==> src/rtl/adder_pkg.sv <==
// ------------------------------------------------------------------
// adder_pkg : shared FSM state type and nibble width for the serial adder
// Rev 1.0
// ------------------------------------------------------------------
`default_nettype none

package adder_pkg;

  localparam int NIBBLE_W = 4;

  typedef enum logic [1:0] {
    IDLE = 2'd0,
    ADD  = 2'd1,
    DONE = 2'd2
  } state_t;

endpackage

`default_nettype wire

==> src/rtl/fourBitAdder_FourByOne.sv <==
// ------------------------------------------------------------------
// fourBitAdder_FourByOne : 4-bit + 4-bit + carry-in adder, one nibble slice
// Rev 1.0
// ------------------------------------------------------------------
`default_nettype none

module fourBitAdder_FourByOne
  import adder_pkg::*;
(
  input  logic [NIBBLE_W-1:0] i_a,
  input  logic [NIBBLE_W-1:0] i_b,
  input  logic                i_cin,
  output logic [NIBBLE_W-1:0] o_sum,
  output logic                o_cout
);

  logic [NIBBLE_W:0] w_full;

  assign w_full = {1'b0, i_a} + {1'b0, i_b} + {{NIBBLE_W{1'b0}}, i_cin};
  assign o_sum  = w_full[NIBBLE_W-1:0];
  assign o_cout = w_full[NIBBLE_W];

endmodule

`default_nettype wire

==> src/rtl/nibble_serial_adder.sv <==
// ------------------------------------------------------------------
// nibble_serial_adder : W-bit adder computed one nibble per cycle
// Rev 1.0
// ------------------------------------------------------------------
`default_nettype none

module nibble_serial_adder
  import adder_pkg::*;
#(
  parameter int N_NIBBLES = 4
) (
  input  logic                     clk,
  input  logic                     reset,
  input  logic                     in_valid,
  output logic                     in_ready,
  input  logic [4*N_NIBBLES-1:0]   a,
  input  logic [4*N_NIBBLES-1:0]   b,
  input  logic                     cin,
  output logic                     out_valid,
  input  logic                     out_ready,
  output logic [4*N_NIBBLES-1:0]   sum,
  output logic                     cout,
  output logic                     busy
);

  localparam int W     = N_NIBBLES * NIBBLE_W;
  localparam int IDX_W = (N_NIBBLES > 1) ? $clog2(N_NIBBLES) : 1;

  state_t                r_state;
  state_t                w_next;
  logic [W-1:0]          r_a;
  logic [W-1:0]          r_b;
  logic [IDX_W-1:0]      r_idx;
  logic                  r_carry;
  logic [W-1:0]          r_sum;
  logic                  r_cout;
  logic                  r_out_valid;
  logic [NIBBLE_W-1:0]   w_a_nib;
  logic [NIBBLE_W-1:0]   w_b_nib;
  logic [NIBBLE_W-1:0]   w_nib_sum;
  logic                  w_nib_cout;
  logic                  w_last;
  logic                  w_accept;

  assign w_last   = (r_idx == IDX_W'(N_NIBBLES - 1));
  assign w_accept = in_valid && (r_state == IDLE);

  always_ff @(posedge clk or posedge reset) begin
    if (reset) r_state <= IDLE;
    else       r_state <= w_next;
  end

  always_comb begin
    w_next = r_state;
    case (r_state)
      IDLE:    if (in_valid)  w_next = ADD;
      ADD:     if (w_last)    w_next = DONE;
      DONE:    if (out_ready) w_next = IDLE;
      default: w_next = IDLE;
    endcase
  end

  // Nibble select for the current index feeding the single adder slice
  always_comb begin
    w_a_nib = '0;
    w_b_nib = '0;
    for (int i = 0; i < N_NIBBLES; i++) begin
      if (r_idx == IDX_W'(i)) begin
        w_a_nib = r_a[i*NIBBLE_W +: NIBBLE_W];
        w_b_nib = r_b[i*NIBBLE_W +: NIBBLE_W];
      end
    end
  end

  fourBitAdder_FourByOne u_nib_add (
    .i_a    (w_a_nib),
    .i_b    (w_b_nib),
    .i_cin  (r_carry),
    .o_sum  (w_nib_sum),
    .o_cout (w_nib_cout)
  );

  always_ff @(posedge clk or posedge reset) begin
    if (reset) begin
      r_a         <= '0;
      r_b         <= '0;
      r_idx       <= '0;
      r_carry     <= 1'b0;
      r_sum       <= '0;
      r_cout      <= 1'b0;
      r_out_valid <= 1'b0;
    end else begin
      case (r_state)
        IDLE: begin
          if (w_accept) begin
            r_a     <= a;
            r_b     <= b;
            r_carry <= cin;
            r_idx   <= '0;
          end
        end
        ADD: begin
          for (int i = 0; i < N_NIBBLES; i++) begin
            if (r_idx == IDX_W'(i)) r_sum[i*NIBBLE_W +: NIBBLE_W] <= w_nib_sum;
          end
          r_carry <= w_nib_cout;
          // Index parks at the last nibble; only a new accept clears it
          if (w_last) begin
            r_cout      <= w_nib_cout;
            r_out_valid <= 1'b1;
          end else begin
            r_idx <= r_idx + IDX_W'(1);
          end
        end
        DONE: begin
          if (out_ready) r_out_valid <= 1'b0;
        end
        default: r_out_valid <= 1'b0;
      endcase
    end
  end

  assign in_ready  = (r_state == IDLE);
  assign busy      = (r_state != IDLE);
  assign out_valid = r_out_valid;
  assign sum       = r_sum;
  assign cout      = r_cout;

endmodule

`default_nettype wire
==> config.mk <==
export PLATFORM = ihp-sg13g2
export DESIGN_NAME = nibble_serial_adder
export DESIGN_NICKNAME = d
export VERILOG_FILES = /design/src/rtl/adder_pkg.sv /design/src/rtl/fourBitAdder_FourByOne.sv /design/src/rtl/nibble_serial_adder.sv
export SDC_FILE = /design/constraint.sdc
export NUM_CORES = 1
export LEC_CHECK = 0
export BUFFER_PORTS_ARGS = -buffer_cell sg13g2_buf_2
export CAP_MARGIN = 20
export CORE_ASPECT_RATIO = 0.6
export CORE_MARGIN = 20
export CORE_UTILIZATION = 55
export DETAILED_ROUTE_END_ITERATION = 12
export HOLD_SLACK_MARGIN = 0.12
export PLACE_DENSITY = 0.82
export SYNTH_ARGS = -nofsm -noshare
export SYNTH_HDL_FRONTEND = slang
export SYNTH_SLANG_ARGS = --single-unit
==> constraint.sdc <==
create_clock -name clk -period 1.53 [get_ports clk]
set_input_delay 0.153 -clock clk [delete_from_list [all_inputs] [get_ports clk]]
set_output_delay 0.153 -clock clk [all_outputs]
set_load 0.02 [all_outputs]
==> results of run 1 <==
==> timing repair <==
item,in CTS,in global routing
pin swaps,0,1
resized for setup,1,2
hold buffers,32,2
hold endpoints to repair,32,2
setup endpoints to repair,2,8
setup buffers,0,3
==> sequential cells by signal, summed over array words and instances (netlist names) <==
signal and cells:
r_b 16, r_a 16, r_carry 1, r_idx 2, r_state 2, out_valid 1, cout 1, sum 16
==> cell usage in the layout, fill, tap and decap left out <==
cell type      instances
buf_2                 60
dfrbpq_1              53
mux2_1                45
dlygate4sd3_1         34
buf_1                 19
a21oi_1               12
nor2_1                11
o21ai_1               10
buf_4                 10
nand2_1                8
mux4_1                 8
inv_1                  7
xnor2_1                5
or2_1                  3
nor2b_1                3
a21o_1                 2
and2_1                 2
xor2_1                 2
nand2b_1               2
dfrbpq_2               2
and3_1                 1
a21oi_2                1
nor3_2                 1
nor4_1                 1
nand3b_1               1
nor2b_2                1
a22oi_1                1
nand3_1                1
buf_8                  1
==> final timing paths <==
path / end / depth (start not counted) / slack, ns / from
setup / recovery: sum[15] / 8 / 0.06 / r_idx[0]
hold / removal: r_idx[1] / 4 / 0.18 / in_valid
setup reg to reg: sum[15] / 8 / 0.06 / r_idx[0]
hold reg to reg: out_valid / 1 / 0.32 / out_valid
max in group asynchronous: sum[10] / 4 / 0.86 / reset
min in group asynchronous: r_state[0] / 2 / 0.28 / reset
==> routing by layer <==
layer / vias to the layer above / wire (um)
Metal2: 857 / 4690
Metal3: 30 / 3910
Metal5: - / 0
Metal4: 0 / 159
Metal1: 962 / -
==> through the flow <==
stage | instances | util, %
after floorplan | 192 | -
after detailed placement | 260 | 64.5
after global routing | 307 | 73.4
final | 307 | 73.4
after global placement | 260 | 64.5
after CTS | 302 | 72.6
==> layout make-up <==
class	count	area (sq um)
clock buffers	9	131
clock inverters	1	5.44
fillers	318	2150
inverters	6	32.7
multi-input cells	121	1780
flip-flops and latches	55	2700
repair buffers	115	1280
==> worst max-delay path: stages, from the launching register on <==
cell and delay, ns:
dfrbpq_2 0.24, buf_1 0.14, mux4_1 0.20, nor2_1 0.13, nor3_2 0.08, buf_1 0.13
nor4_1 0.18, nand2b_1 0.16, a22oi_1 0.08
==> cell families (layout without fill, tap and decap cells) <==
logic type,count (synthesis),in the layout
and+or+nand+nor,35,35
buffers and inverters,16,131
DFF,55,55
muxes,53,53
AOI/OAI and AO/OA,26,26
xor gates and xnor gates,7,7
==> flow_metrics.env, run 1 <==
export IMPL_synthMuxAreaShare_pct=23.9
export IMPL_cts_buffer_depth=2
export IMPL_grt_pass1_vias=1946
export IMPL_required_ns=1.65
export IMPL_core_area_sq_um=8070
export IMPL_status="finished clean"
export IMPL_synth_area_leaders="dfrbpq_1, mux2_1, mux4_1, a21oi_1, o21ai_1"
export IMPL_dpl_cell_area_sq_um=5200
export IMPL_setup_tns_final_ns=0
export IMPL_worst_clock_skew_ns=0.00986
export IMPL_clock_latency_ns=0.24
export IMPL_die_y_um=111
export IMPL_grt_max_degree=9
export IMPL_grt_ovfl_total=0
export IMPL_ys_warn_count=1
export IMPL_setup_ws_ns=0.0632
export IMPL_synth_cells=192
export IMPL_start_kind="flip-flop"
export IMPL_gp_congestion=0.535
export IMPL_drt_drc_violations_left=0
export IMPL_whs_ns=0.176
export IMPL_netlist_top_cells_count="dfrbpq_1, mux2_1, a21oi_1, nor2_1, o21ai_1"
export IMPL_antenna_found_initial=0
export IMPL_synth_compound_gate_area_share_pct=5.34
export IMPL_path_max_fanout=5
export IMPL_drt_pre_antenna_iters=4
export IMPL_yosysMostFrequentCell="dfrbpq_1"
export IMPL_io_buffers=56
export IMPL_dr_first_iter_drc_count=75
export IMPL_nWellTaps=0
export IMPL_cts_sinks=55
export IMPL_syn_area_sq_um=4680
export IMPL_drv_fanout=0
export IMPL_maxSlewHeadroom_pct=86.5
export IMPL_synthXorXnorAreaFrac_pct=2.17
export IMPL_ys_seq_area_share_pct=57.5
export IMPL_grt_pass1_wl_um=13300
export IMPL_clkTransAtPathRegs_ns=0.06
export IMPL_cts_root_buf="buf_4"
export IMPL_synth_area_per_cell_sq_um=24.4
export IMPL_vias=1849
export IMPL_synth_comb_area_leader="multiplexers"
export IMPL_io_pins=57
export IMPL_synth_ff_type="dfrbpq_1"
export IMPL_gr_usage_metal4_pct=0.237
export IMPL_drive_gt1_share_pct=24.8
export IMPL_grt_util_metal3_pct=10.9
export IMPL_routed_wirelength_um=8760
export IMPL_layout_nets=345
export IMPL_tritoncts="built"
export IMPL_hold_viol_final=0
export IMPL_fin_crit_sh_pct=95.9
export IMPL_syn2layout_area_growth_pct=26.3
export IMPL_start_util_pct=58.1
export IMPL_hp_class="in -> reg"
export IMPL_cts_buffers=9
export IMPL_busiest_layer="Metal2"
export IMPL_stdcell_area_sq_um=5920
export IMPL_die_area_sq_um=17700
export IMPL_cap_viol_max_count=0
export IMPL_postRouteAntennaNets=0
export IMPL_metal2_usage_pct=16.9
export IMPL_rsz0062_at_grt="no"
export IMPL_setup_viol=0
export IMPL_std_cell_rows=18
export IMPL_worst_pin_slew_ns=0.338
export IMPL_grtUsageTotal_pct=6.79
export IMPL_hpwl_um=6500
export IMPL_die_w_um=159
export IMPL_yosysTopAreaCell="dfrbpq_1"
export IMPL_place_ws_ns=0.00165
export IMPL_ys_types=27
export IMPL_slew_violations=0
export IMPL_synth_nets=229
export IMPL_period_minus_slack_ns=1.47
export IMPL_end_kind="flip-flop"
export IMPL_crit_type="reg -> reg"
export IMPL_fmax_mhz=682
export IMPL_synth_top_cell_area_share_pct=57.5
export IMPL_h_tree_depth=3
export IMPL_ys_ff_latch=55
export IMPL_diodes=0
export IMPL_via_per_inst=6.02
export IMPL_critical_path_arrival_ns=1.59
export IMPL_synth_simple_area_share_pct=6.47
export IMPL_wl_per_cell_um=28.5
Power of run 1 is left out: the tool's default activity adds up to more than one toggle a clock period on the data nets, which glitch-free logic cannot reach.
==> run 2, diff against run 1 <==
--- a/config.mk
+++ b/config.mk
@@ -9,10 +9,10 @@
 export CAP_MARGIN = 20
 export CORE_ASPECT_RATIO = 0.6
 export CORE_MARGIN = 20
-export CORE_UTILIZATION = 55
+export CORE_UTILIZATION = 40
 export DETAILED_ROUTE_END_ITERATION = 12
 export HOLD_SLACK_MARGIN = 0.12
-export PLACE_DENSITY = 0.82
+export PLACE_DENSITY = 0.59
 export SYNTH_ARGS = -nofsm -noshare
 export SYNTH_HDL_FRONTEND = slang
 export SYNTH_SLANG_ARGS = --single-unit
==> run 2 against run 1 <==
  * Cell area shrank 8.3%
  * Flip-flop and latch count unchanged
  * Core utilization is 24 points lower
  * Die area is 25% higher
  * Critical path type unchanged
  * Largest cell class unchanged
==> flow_metrics.env, run 2 (synthesis gave the netlist of run 1 again) <==
export IMPL_drive_gt1_share_pct=27.1
export IMPL_required_ns=1.58
export IMPL_postRouteAntennaNets=0
export IMPL_metal2_length_um=3850
export IMPL_hp_class="in -> reg"
export IMPL_cts_buffers=9
export IMPL_via_per_inst=6.16
export IMPL_rr_endpoint="sum[3]"
export IMPL_final_common_cell="buf_2"
export IMPL_die_w_um=180
export IMPL_setup_viol=0
export IMPL_grt_max_degree=9
export IMPL_critical_path_arrival_ns=1.48
export IMPL_highest_layer="Metal4"
export IMPL_seqCellArea_sq_um=2700
export IMPL_h_tree_depth=3
export IMPL_dr_first_iter_drc_count=47
export IMPL_grtUsageTotal_pct=4.95
export IMPL_crit_type="reg -> reg"
export IMPL_r2r_setup_slack_ns=0.1
export IMPL_wl_per_cell_um=28.7
export IMPL_gp_congestion=0.494
export IMPL_end_kind="flip-flop"
export IMPL_nWellTaps=0
export IMPL_crit_start="r_idx[1]"
export IMPL_cts_buffer_depth=2
export IMPL_r2r_start="r_idx[1]"
export IMPL_critPathCapture="sum[3]"
export IMPL_io_pins=57
export IMPL_start_kind="flip-flop"
export IMPL_drt_drc_violations_left=0
export IMPL_fmax_mhz=699
export IMPL_layout_nets=311
export IMPL_cap_viol_max_count=0
export IMPL_final_cell_mix="buf_2, dfrbpq_1, mux2_1"
export IMPL_rr_worst_depth=8
export IMPL_antenna_found_initial=0
export IMPL_die_y_um=124
export IMPL_worst_clock_skew_ns=0.00193
export IMPL_path_max_fanout=5
export IMPL_hold_viol_final=0
export IMPL_start_util_pct=42.4
export IMPL_cts_sinks=55
export IMPL_core_area_sq_um=11000
export IMPL_syn2layout_area_growth_pct=15.8
export IMPL_diodes=0
export IMPL_io_buffers=56
export IMPL_clkTransAtPathRegs_ns=0.03
export IMPL_period_minus_slack_ns=1.43
export IMPL_hpwl_um=6280
export IMPL_drt_pre_antenna_iters=4
export IMPL_fin_crit_sh_pct=93.5
export IMPL_grt_pass1_vias=1866
export IMPL_die_area_sq_um=22300
export IMPL_n_fill_cell=624
export IMPL_routed_wirelength_um=7830
export IMPL_dr_wl_metal4_um=18
export IMPL_vias=1681
export IMPL_multiInputGateArea_sq_um=1780
export IMPL_cts_root_buf="buf_8"
export IMPL_grt_ovfl_total=0
export IMPL_maxSlewHeadroom_pct=87.3
export IMPL_hold_buffers=0
export IMPL_setup_tns_final_ns=0
export IMPL_tritoncts="built"
export IMPL_worst_pin_slew_ns=0.317
export IMPL_grt_pass1_wl_um=12200
export IMPL_wl_metal3_um=3960
export IMPL_slew_violations=0
export IMPL_drv_fanout=0
export IMPL_std_cell_rows=21
export IMPL_status="finished clean"
export IMPL_clock_latency_ns=0.17
[run 2: cell count changes in the layout (fill, tap and decap cells not counted)]
cell           delta
buf_4             -9
dfrbpq_1          +1
dlygate4sd3_1    -34
dfrbpq_2          -1
buf_8             +8
buf_1             +1
[run 2: area by class of cell]
type | instances | area share (%)
clock buffers | 9 | 3.91
clock inverters | 1 | 0.100
inverters | 6 | 0.602
multi-input cells | 121 | 32.7
flip-flops and latches | 55 | 49.7
repair buffers | 81 | 13.0
[run 2: worst min path at each step]
stage | endpoint | cells past startpoint | startpoint
finish | r_a[3] | 2 | a[3]
global route | r_a[3] | 2 | a[3]
detailed placement | cout | 2 | cout
global placement | cout | 2 | cout
floorplan | r_a[14] | 1 | a[14]
CTS | r_a[3] | 2 | a[3]
[run 2: what timing repair did]
action / in CTS / in global routing
setup endpoints to repair: 0 / 6
setup buffers: 0 / 1
hold endpoints to repair: 0 / 0
resized for setup: 0 / 1
[run 2: layer usage]
metal | up-vias | GRT usage [%]
Metal4 | 0 | 0
Metal1 | 896 | -
Metal5 | - | 0
Metal3 | 6 | 8.96
Metal2 | 779 | 11.0
[run 2: stage by stage]
stage	utilization (%)	hold WS, ns	setup WS, ns	area (sq um)	std cells
5_1_grt	49.1	0.150	-0.00866	5430	273
3_5_place_dp	47.0	0.278	0.0478	5190	262
2_1_floorplan	-	0.284	0.206	4680	192
3_3_place_gp	47.0	0.281	0.0935	5190	262
4_1_cts	49.0	0.156	0.0300	5410	272
6_report	49.1	0.168	0.0995	5430	273
[run 2: worst max-delay path, stage by stage, from the launching register on]
cell and delay (ns):
dfrbpq_1 0.28, buf_2 0.18, mux4_1 0.19, xor2_1 0.18, nand3b_1 0.13, buf_4 0.11, o21ai_1 0.10, a21oi_1 0.06
a21oi_1 0.08
Power of run 2 is left out for the same reason.
==> run 3, diff against run 2 <==
--- a/config.mk
+++ b/config.mk
@@ -15,4 +15,5 @@
 export PLACE_DENSITY = 0.59
 export SYNTH_ARGS = -nofsm -noshare
 export SYNTH_HDL_FRONTEND = slang
+export SYNTH_HIERARCHICAL = 1
 export SYNTH_SLANG_ARGS = --single-unit
==> run 3 against run 2 <==
  * Flip-flop and latch count unchanged
  * Critical path depth unchanged
  * Clock skew up 0.0058 ns
==> flow_metrics.env, run 3 <==
export IMPL_grtUsageTotal_pct=5.31
export IMPL_tritoncts="built"
export IMPL_maxSlewHeadroom_pct=85.2
export IMPL_diodes=0
export IMPL_path_max_fanout=5
export IMPL_drv_fanout=0
export IMPL_hold_path_end="r_carry"
export IMPL_period_minus_slack_ns=1.39
export IMPL_clock_latency_ns=0.24
export IMPL_wl_per_cell_um=29.0
export IMPL_crit_type="reg -> reg"
export IMPL_worst_clock_skew_ns=0.00773
export IMPL_required_ns=1.66
export IMPL_setup_viol=0
export IMPL_clkTransAtPathRegs_ns=0.05
export IMPL_ys_ff_latch=55
export IMPL_synth_comb_area_leader="multiplexers"
export IMPL_yosysMostFrequentCell="dfrbpq_1"
export IMPL_via_per_inst=5.83
export IMPL_synth_ff_type="dfrbpq_1"
export IMPL_hpwl_um=6320
export IMPL_synth_area_per_cell_sq_um=26.9
export IMPL_critical_path_arrival_ns=1.52
export IMPL_start_kind="flip-flop"
export IMPL_hold_viol_final=0
export IMPL_nWellTaps=0
export IMPL_synth_simple_area_share_pct=5.02
export IMPL_layout_nets=323
export IMPL_synth_cells=169
export IMPL_drt_pre_antenna_iters=4
export IMPL_metal2_length_um=4060
export IMPL_synth_top_cell_area_share_pct=59.2
export IMPL_antenna_found_initial=0
export IMPL_slew_violations=0
export IMPL_die_area_sq_um=21800
export IMPL_wl_metal3_um=4160
export IMPL_rr_endpoint="sum[3]"
export IMPL_core_area_sq_um=10900
export IMPL_grt_pass1_wl_um=12900
export IMPL_grt_max_degree=9
export IMPL_status="finished clean"
export IMPL_synthXorXnorAreaFrac_pct=2.55
export IMPL_synthMuxAreaShare_pct=26.4
export IMPL_grt_ovfl_total=0
export IMPL_synth_area_leaders="dfrbpq_1, mux2_1, mux4_1, xnor2_1, buf_8"
export IMPL_fin_crit_sh_pct=90.9
export IMPL_std_cell_rows=21
export IMPL_start_util_pct=41.8
export IMPL_final_common_cell="buf_2"
export IMPL_routed_wirelength_um=8280
export IMPL_fmax_mhz=719
export IMPL_cts_buffer_depth=2
export IMPL_io_buffers=56
export IMPL_die_y_um=123
export IMPL_dr_wl_metal4_um=57
export IMPL_gp_congestion=0.503
export IMPL_drt_drc_violations_left=0
export IMPL_ys_warn_count=4
export IMPL_ys_seq_area_share_pct=59.2
export IMPL_end_kind="flip-flop"
export IMPL_hp_class="in -> reg"
export IMPL_hold_depth=3
export IMPL_vias=1661
export IMPL_postRouteAntennaNets=0
export IMPL_syn_area_sq_um=4550
export IMPL_drive_gt1_share_pct=28.4
export IMPL_r2r_start="r_idx[0]"
export IMPL_grt_pass1_vias=1909
export IMPL_syn2layout_area_growth_pct=27.4
export IMPL_min_from="cin"
export IMPL_cts_buffers=9
export IMPL_r2r_setup_slack_ns=0.14
export IMPL_cts_sinks=55
export IMPL_ys_types=29
export IMPL_io_pins=57
export IMPL_synth_compound_gate_area_share_pct=2.83
export IMPL_die_w_um=178
export IMPL_dr_first_iter_drc_count=34
export IMPL_final_cell_mix="buf_2, dfrbpq_1, mux2_1"
export IMPL_cap_viol_max_count=0
export IMPL_rr_worst_depth=8
export IMPL_yosysTopAreaCell="dfrbpq_1"
export IMPL_h_tree_depth=3
export IMPL_worst_pin_slew_ns=0.371
export IMPL_synth_nets=206
export IMPL_cts_root_buf="buf_4"
export IMPL_setup_tns_final_ns=0
export IMPL_netlist_top_cells_count="dfrbpq_1, mux2_1, inv_1, mux4_1, xnor2_1"
export IMPL_rsz0062_at_grt="no"
## run 3: cell count changes in the layout (fill, tap and decap cells not counted), sizes merged, moves of 4 or more
| cell | before | now |
|---|---|---|
| nor2 | 11 | 5 |
| nand2 | 8 | 3 |
| o21ai | 10 | 4 |
| a21oi | 13 | 4 |
| mux2 | 45 | 49 |
| nor3 | 1 | 5 |
| dlygate4sd3 | 0 | 33 |
## run 3: through the flow
stage / utilization, % / worst slack [ns] / instances / area, sq um / hold WS [ns]
after floorplan: - / 0.174 / 169 / 4550 / 0.284
after global placement: 46.9 / 0.109 / 241 / 5110 / 0.298
after detailed placement: 46.9 / 0.0577 / 241 / 5110 / 0.305
after CTS: 53.1 / 0.0561 / 284 / 5790 / 0.141
after global routing: 53.2 / 0.0464 / 285 / 5800 / 0.141
final: 53.2 / 0.140 / 285 / 5800 / 0.144
## run 3: worst max-delay path by stage
| stage | from | cells past startpoint | slack [ns] | to |
|---|---|---|---|---|
| final | r_idx[0] | 8 | 0.14 | sum[3] |
| after global routing | r_idx[0] | 8 | 0.05 | r_carry |
| after CTS | r_idx[0] | 7 | 0.06 | sum[3] |
| after detailed placement | r_idx[0] | 7 | 0.06 | sum[3] |
| after global placement | r_idx[0] | 7 | 0.11 | sum[3] |
| after floorplan | r_idx[0] | 7 | 0.17 | sum[3] |
## run 3: cells by family after synthesis
family | after synthesis
muxes | 57
AOI/OAI and AO/OA | 12
xor gates and xnor gates | 8
and+or+nand+nor | 22
DFF | 55
buffers and inverters | 15
## run 3: layout make-up
| class | count | area (sq um) |
|---|---|---|
| Sequential cell | 55 | 2700 |
| Multi-Input combinational cell | 99 | 1670 |
| Timing Repair Buffer | 113 | 1250 |
| Clock buffer | 9 | 131 |
| Inverter | 8 | 43.5 |
| Clock inverter | 1 | 5.44 |
| Fill cell | 574 | 5100 |
## run 3: per-layer routing
layer | share of wire (%) | global-route usage (%) | vias up
Metal1 | - | - | 896
Metal2 | 49 | 11.8 | 752
Metal3 | 50 | 9.57 | 13
Metal4 | 0.69 | 0.0818 | 0
Metal5 | 0 | 0 | -
## run 3: timing repair
action / CTS / global route
setup buffers: 0 / 1
hold endpoints to repair: 33 / 0
hold buffers: 33 / 0
gates resized for setup: 0 / 1
endpoints found under the setup margin: 0 / 5
## run 3: worst max-delay path, stage by stage (launching register included)
cell	delay, ns
dfrbpq_2	0.24
buf_8	0.11
mux4_1	0.28
a22oi_1	0.11
inv_1	0.05
o21ai_1	0.16
xnor2_1	0.13
buf_2	0.12
mux2_1	0.09
Power of run 3 is left out for the same reason.
